===== config.mk =====
export PLATFORM = ihp-sg13g2
export DESIGN_NAME = unidade_de_busca
export DESIGN_NICKNAME = d
export VERILOG_FILES = /design/src/rtl/unidade_de_busca_pkg.sv /design/src/rtl/unidade_de_busca_proximo_pc.sv /design/src/rtl/unidade_de_busca.sv
export SDC_FILE = /design/constraint.sdc
export NUM_CORES = 1
export LEC_CHECK = 0
export ABC_CLOCK_PERIOD_IN_PS = 1600
export BUFFER_PORTS_ARGS = -buffer_cell sg13g2_buf_2
export CAP_MARGIN = 20
export CORE_ASPECT_RATIO = 2
export CORE_MARGIN = 20
export CORE_UTILIZATION = 48
export CTS_CLUSTER_DIAMETER = 80
export DETAILED_ROUTE_END_ITERATION = 10
export GPL_TIMING_DRIVEN = 0
export PLACE_DENSITY = 0.79
export SLEW_MARGIN = 25
export SYNTH_ARGS = -nofsm -noshare
export SYNTH_HDL_FRONTEND = slang
export SYNTH_SLANG_ARGS = --single-unit

===== constraint.sdc =====
create_clock -name clock -period 1.6 [get_ports clock]
set_input_delay 0.08 -clock clock [delete_from_list [all_inputs] [get_ports clock]]
set_output_delay 0.08 -clock clock [all_outputs]
set_load 0.02 [all_outputs]

===== src/rtl/unidade_de_busca_pkg.sv =====
// rtl/unidade_de_busca_pkg.sv - shared types and constants for the instruction fetch unit
//
// Contents:
//   busca_state_t    two-state fetch/execute sequencer encoding
//   PC_SEQ..PC_JUMP  codes carried on pcSource
//   DEFAULT_RESET_PC PC loaded on reset unless overridden
package unidade_de_busca_pkg;

    typedef enum logic {
        FETCH = 1'b0,
        EXEC  = 1'b1
    } busca_state_t;

    localparam logic [1:0] PC_SEQ    = 2'b00;
    localparam logic [1:0] PC_BRANCH = 2'b01;
    localparam logic [1:0] PC_REG    = 2'b10;
    localparam logic [1:0] PC_JUMP   = 2'b11;

    localparam logic [31:0] DEFAULT_RESET_PC = 32'h0000_0000;

endpackage


===== src/rtl/unidade_de_busca_proximo_pc.sv =====
// rtl/unidade_de_busca_proximo_pc.sv - combinational next-PC mux and increment
//
// Ports:
//   pc        in   current PC
//   pc_source in   next-PC select (PC_SEQ / PC_BRANCH / PC_REG / PC_JUMP)
//   jump_addr in   26-bit immediate target
//   reg_addr  in   register-file value for jr
//   pc_plus1  out  pc+1, wraps silently
//   next_pc   out  selected next PC
module unidade_de_busca_proximo_pc
    import unidade_de_busca_pkg::*;
#(
    parameter int PC_W = 32
) (
    input  logic [PC_W-1:0] pc,
    input  logic [1:0]      pc_source,
    input  logic [25:0]     jump_addr,
    input  logic [PC_W-1:0] reg_addr,
    output logic [PC_W-1:0] pc_plus1,
    output logic [PC_W-1:0] next_pc
);

    assign pc_plus1 = pc + PC_W'(1);

    // Jump targets keep the upper bits of the incremented PC, so a jump
    // from the last word of a 2^26 region lands in the following region.
    always_comb begin
        next_pc = pc_plus1;
        case (pc_source)
            PC_SEQ:            next_pc = pc_plus1;
            PC_BRANCH, PC_JUMP: next_pc = {pc_plus1[PC_W-1:26], jump_addr};
            PC_REG:            next_pc = reg_addr;
            default:           next_pc = pc_plus1;
        endcase
    end

endmodule


===== src/rtl/unidade_de_busca.sv =====
// rtl/unidade_de_busca.sv - two-state instruction fetch unit with hold and next-PC selection
//
// Ports:
//   clock, reset_n   clock and asynchronous active-low reset
//   interrupt        hold request, only honoured in EXEC
//   pcSource         next-PC select
//   jumpAddr         immediate target field
//   regAddr          jr target
//   imemReq/imemAddr instruction-memory request and word address
//   imemValid/Data   instruction-memory response
//   instr            instruction register
//   instrValid       instr holds the instruction under execution
//   instrCommit      one-cycle retire pulse
//   pc, pcPlus1      address of instr and its successor
module unidade_de_busca
    import unidade_de_busca_pkg::*;
#(
    parameter int              PC_W     = 32,
    parameter logic [PC_W-1:0] RESET_PC = PC_W'(DEFAULT_RESET_PC)
) (
    input  logic            clock,
    input  logic            reset_n,
    input  logic            interrupt,
    input  logic [1:0]      pcSource,
    input  logic [25:0]     jumpAddr,
    input  logic [PC_W-1:0] regAddr,
    output logic            imemReq,
    output logic [PC_W-1:0] imemAddr,
    input  logic            imemValid,
    input  logic [31:0]     imemData,
    output logic [31:0]     instr,
    output logic            instrValid,
    output logic            instrCommit,
    output logic [PC_W-1:0] pc,
    output logic [PC_W-1:0] pcPlus1
);

    busca_state_t    state_q;
    busca_state_t    state_d;
    logic [PC_W-1:0] pc_q;
    logic [31:0]     instr_q;
    logic [PC_W-1:0] next_pc;
    logic            load_instr;
    logic            load_pc;

    unidade_de_busca_proximo_pc #(
        .PC_W (PC_W)
    ) u_proximo_pc (
        .pc        (pc_q),
        .pc_source (pcSource),
        .jump_addr (jumpAddr),
        .reg_addr  (regAddr),
        .pc_plus1  (pcPlus1),
        .next_pc   (next_pc)
    );

    always_ff @(posedge clock or negedge reset_n) begin
        if (!reset_n) begin
            state_q <= FETCH;
            pc_q    <= RESET_PC;
            instr_q <= '0;
        end else begin
            state_q <= state_d;
            if (load_pc) begin
                pc_q <= next_pc;
            end
            if (load_instr) begin
                instr_q <= imemData;
            end
        end
    end

    // A response arriving outside FETCH is dropped because load_instr is
    // only raised in FETCH; the commit pulse is what moves the PC.
    always_comb begin
        state_d     = state_q;
        load_instr  = 1'b0;
        load_pc     = 1'b0;
        imemReq     = 1'b0;
        instrValid  = 1'b0;
        instrCommit = 1'b0;
        case (state_q)
            FETCH: begin
                imemReq = 1'b1;
                if (imemValid) begin
                    load_instr = 1'b1;
                    state_d    = EXEC;
                end
            end
            EXEC: begin
                instrValid = 1'b1;
                if (!interrupt) begin
                    instrCommit = 1'b1;
                    load_pc     = 1'b1;
                    state_d     = FETCH;
                end
            end
            default: state_d = FETCH;
        endcase
    end

    assign imemAddr = pc_q;
    assign pc       = pc_q;
    assign instr    = instr_q;

endmodule

==> results <==
- The flow ran to the end, but the final reports show violations.
- The checks that failed: max-fanout violations, negative setup slack.
- The starting utilization of the core area is 0.4947.
- The count of pins over their slew limit was 0.
- The number of clock sinks is 65.
- The most area-hungry cell type in the Yosys netlist is dfrbpq_1.
- The clock-pin slew of the registers on the worst-case setup and hold paths is 0.03 ns.
- The sort of element at the end of the critical path is an output pin.
- The count of max-cap constraint violations is 0.
- Setup repair after global routing could not meet its margin everywhere.
- CTS built an H-tree with a depth of 4.
- Summing internal, switching and leakage power gives roughly 7.5 mW.
- The final instance area is 0.01174 mm^2.
- The maximum vdd drop is between 6000 and 7000 uV.
- In the detailed route, the total length drawn on Metal4 is about 3.2 mm.
- The first global-routing pass estimated 37.86 mm of wire.
- The cell count after placement is ~710.
- The maximum frequency from static timing analysis is slightly below 600 MHz.
- The final count of hold timing violations was 0.
- Of the total synthesized cell area, the portion taken by AND, OR, NAND and NOR gates is 0.1557.
- The congestion estimate from routability-driven global placement came to 0.6316.
- The HPWL after detailed placement is about 20 mm.
- The die is around 130 um wide.
- The count of input and output buffers is 224.
- Dividing the detail-routed wire length by the instance count gives 32.51 um.
- After synthesis, the share of cell area in mux cells is 0.08735.
- After routing, the total negative slack on setup checks comes to -0.3317 ns.
- The worst-case clock buffer depth is 2.
- The inserted tap cell count is 0.
- The average size of a mapped cell is 16.08 um^2.
- The detail route stage leaves a number of antenna-violating nets equal to 0.
- For the finished layout, the period the worst path requires is 1.694 ns.
- CTS placed an instance of buf_8 at the clock tree root.
- The number of nets in the synthesized netlist is 548.
- At the later pin of the worst-skew pair, clock insertion delay measures 0.30 ns.
- The CTS buffer count is 17.
- The fraction of post-synthesis cell area in the top cell type by area is 0.4380.
- The post-synthesis instance area is 0.007270 mm^2.
- The number of max-fanout violations in the final report is 1.
- The proportion of synthesized chip area in sequential cells is 0.4380.
- TritonCTS built the clock tree.
- The number of fillers in the final layout is about 560.
- The category of the worst setup path launch point is a flip-flop.
- The final layout contains 931 nets.
- Across the routed clock network, the largest skew measured is 0.01023 ns.
- The combinational family with the most area after synthesis is simple AND/OR/NAND/NOR gates.
- The number of synthesized register bits is 65.
- The worst hold margin is ~0.037 ns.
- The detailed router finished its first iteration with 422 violations.
- The layout overhead on the synthesized area is 61.47%.
- Of all nets on the critical path, the largest fanout is 7.
- In the detailed route, the total length drawn on Metal3 is 11.22 mm.
- The power per cell area is 642.8 mW/mm^2.
- The leakage power total is 303.4 nW.
- The critical path arrival is 1.61 ns.
- The row count is 45.
- The pre-antenna-repair detailed-routing pass consisted of 6 iterations.
- Across every metal layer, demand over resource in global routing totals 0.1328.
- The number of diodes is 0.
- Yosys attributes the largest share of cell area to dfrbpq_1 (44%), mux2_1 (8.7%), buf_1 (6.4%).
- The final worst setup slack is -0.09352 ns.
- After detailed routing, the total wire length is approximately 28 mm.
- The remaining design rule violation count is 0.
- In the final routing, the length of wire on Metal2 measures between 10 and 15 mm.
- After global routing the overflow that remains totals 0.
- Across all layers, the routed design uses 5164 vias.
- The post-synthesis cell count is 452.
- The worst hold path belongs to the class in2reg.
- In this run the count of I/O pins placed on the die edge is 227.
- For this run, the number of standard cells in the final layout without fillers is 848.
- At the pin with the least slew margin, the transition time is around 0.3 ns.
- Entering global routing, the biggest net connects 17 pins.
- The worst path required time is 1.52 ns.
- For this run, the number of Yosys warnings is 1.
- The initial antenna violation count is 0.
- Measured against its own limit, the worst slew margin works out to 0.8838.
- The fraction of the mapped netlist area in compound gates is 0.1547.
- The number of global-route vias before repair is 4702.
- In the finished design, the share of the clock period the worst path needs comes to 1.058.
- The post-synthesis xor/xnor area fraction is 0.06190.
- The via count normalized by instance count is about 6.
- Setup violations remaining at the end of the flow were counted as 8.
- The share of cells above drive strength 1 is 0.3502.
- After floorplanning, the core was sized to cover 0.01470 mm^2.
- The classification of the worst setup path is reg2out.
- After detailed placement, the total cell area comes to 0.009527 mm^2.
- The floorplan step defined a die boundary enclosing 0.02719 mm^2.
- The distinct cell type count of the synthesized netlist is 30.
- In this run the vertical extent of the chip is 214.1 um.
metrics by stage:
stage / setup slack, ns / utilization
floorplan: 0.1781 / -
global placement: -0.1209 / 0.6330
detailed placement: -0.3139 / 0.6483
CTS: -0.06378 / 0.7801
global route: -0.1495 / 0.7988
finish: -0.09352 / 0.7988
synthesized netlist by cell type:
library cell and instances:
and4_1 2, nand4_1 15, buf_4 2, buf_8 3, nor4_2 3, nor3_1 7
and2_1 8, inv_1 23, mux2_1 35, a22oi_1 17, nor4_1 5, o21ai_1 32
nor2b_1 3, nor2_1 16, or3_1 3, xnor2_1 24, a221oi_1 20, xor2_1 7
dfrbpq_1 65, nand3_1 11, or2_1 3, nand2b_1 12, buf_2 6, a21o_1 14
or2_2 1, and3_1 3, a21oi_1 20, nand2_1 26, buf_1 64, or4_1 2
layer usage:
metal   global-route usage  up-vias  share of wire
Metal1                   -     2396              -
Metal3              0.1813      359           0.41
Metal4             0.02604        9           0.11
Metal2              0.3475     2400           0.48
Metal5                   0        -        0.00025
placed cells by master, fill, tap and decap left out, types with 3 or more instances in the layout:
cell	netlist	layout
mux2_1	35	35
nor4_2	3	6
buf_1	64	158
nand2b_1	12	12
nor2b_1	3	3
dfrbpq_2	0	20
buf_8	3	8
xor2_1	7	7
buf_2	6	229
nor3_1	7	5
buf_16	0	17
nor2_1	16	15
a21o_1	14	14
and3_1	3	3
a21oi_1	20	20
a221oi_1	20	20
nand3_1	11	11
xnor2_1	24	24
nand4_1	15	15
and2_1	8	8
a22oi_1	17	17
nand2_1	26	20
buf_4	2	5
or2_1	3	3
o21ai_1	32	32
inv_1	23	38
dfrbpq_1	65	45
nand2_2	0	6
dlygate4sd3_1	0	39
layout make-up:
cell class,instances,area [um^2],share of cell area
clock buffer,17,749.3,0.06383
clock inverter,15,81.65,0.006955
inverter,23,125.2,0.01066
multi-input combinational,289,3418,0.2912
timing repair buffer,374,3598,0.3065
sequential,65,3221,0.2743
buffer,65,546.1,0.04652
state kept, by name, summed over array words and instances, names as in the netlist:
signal and count:
state_q 1, imemAddr 32, instr 32
worst paths after layout:
check,from,end,slack (ns),depth (start not counted)
worst max-delay path,imemAddr[8],pcPlus1[26],-0.09,10
max in group asynchronous,reset_n,instr[10],0.71,5
worst min register to register,instr[27],instr[27],0.32,1
worst min-delay path,jumpAddr[3],imemAddr[3],0.04,3
worst max register to register,imemAddr[3],imemAddr[23],0.04,7
min in group asynchronous,reset_n,instr[30],0.32,3
worst max-delay path: stages, from the launching register on:
cell	delay, ns
dfrbpq_2	0.19
nand4_1	0.15
buf_2	0.13
nor4_2	0.22
buf_8	0.14
buf_16	0.07
buf_1	0.08
buf_8	0.08
nand2_2	0.04
xnor2_1	0.10
buf_2	0.11
logic make-up after synthesis:
group           Yosys count
simple gates            120
xor+xnor                 31
flops                    65
buf+inv                  98
mux                      35
compound gates          103
where the power goes:
part / internal [mW] / switching, mW / total [mW]
Combinational: 1.07 / 1.41 / 2.48
Sequential: 2.67 / 0.229 / 2.90
Clock: 1.52 / 0.644 / 2.17
timing repair:
| item | CTS | global route |
|---|---|---|
| setup buffers | 43 | 37 |
| gates resized for setup | 37 | 22 |
| hold buffers | 39 | 0 |
| setup endpoints to repair | 36 | 26 |
| endpoints found under the hold margin | 39 | 0 |
| pin swaps | 19 | 27 |
No activity file was read; power rests on OpenSTA's default activity.
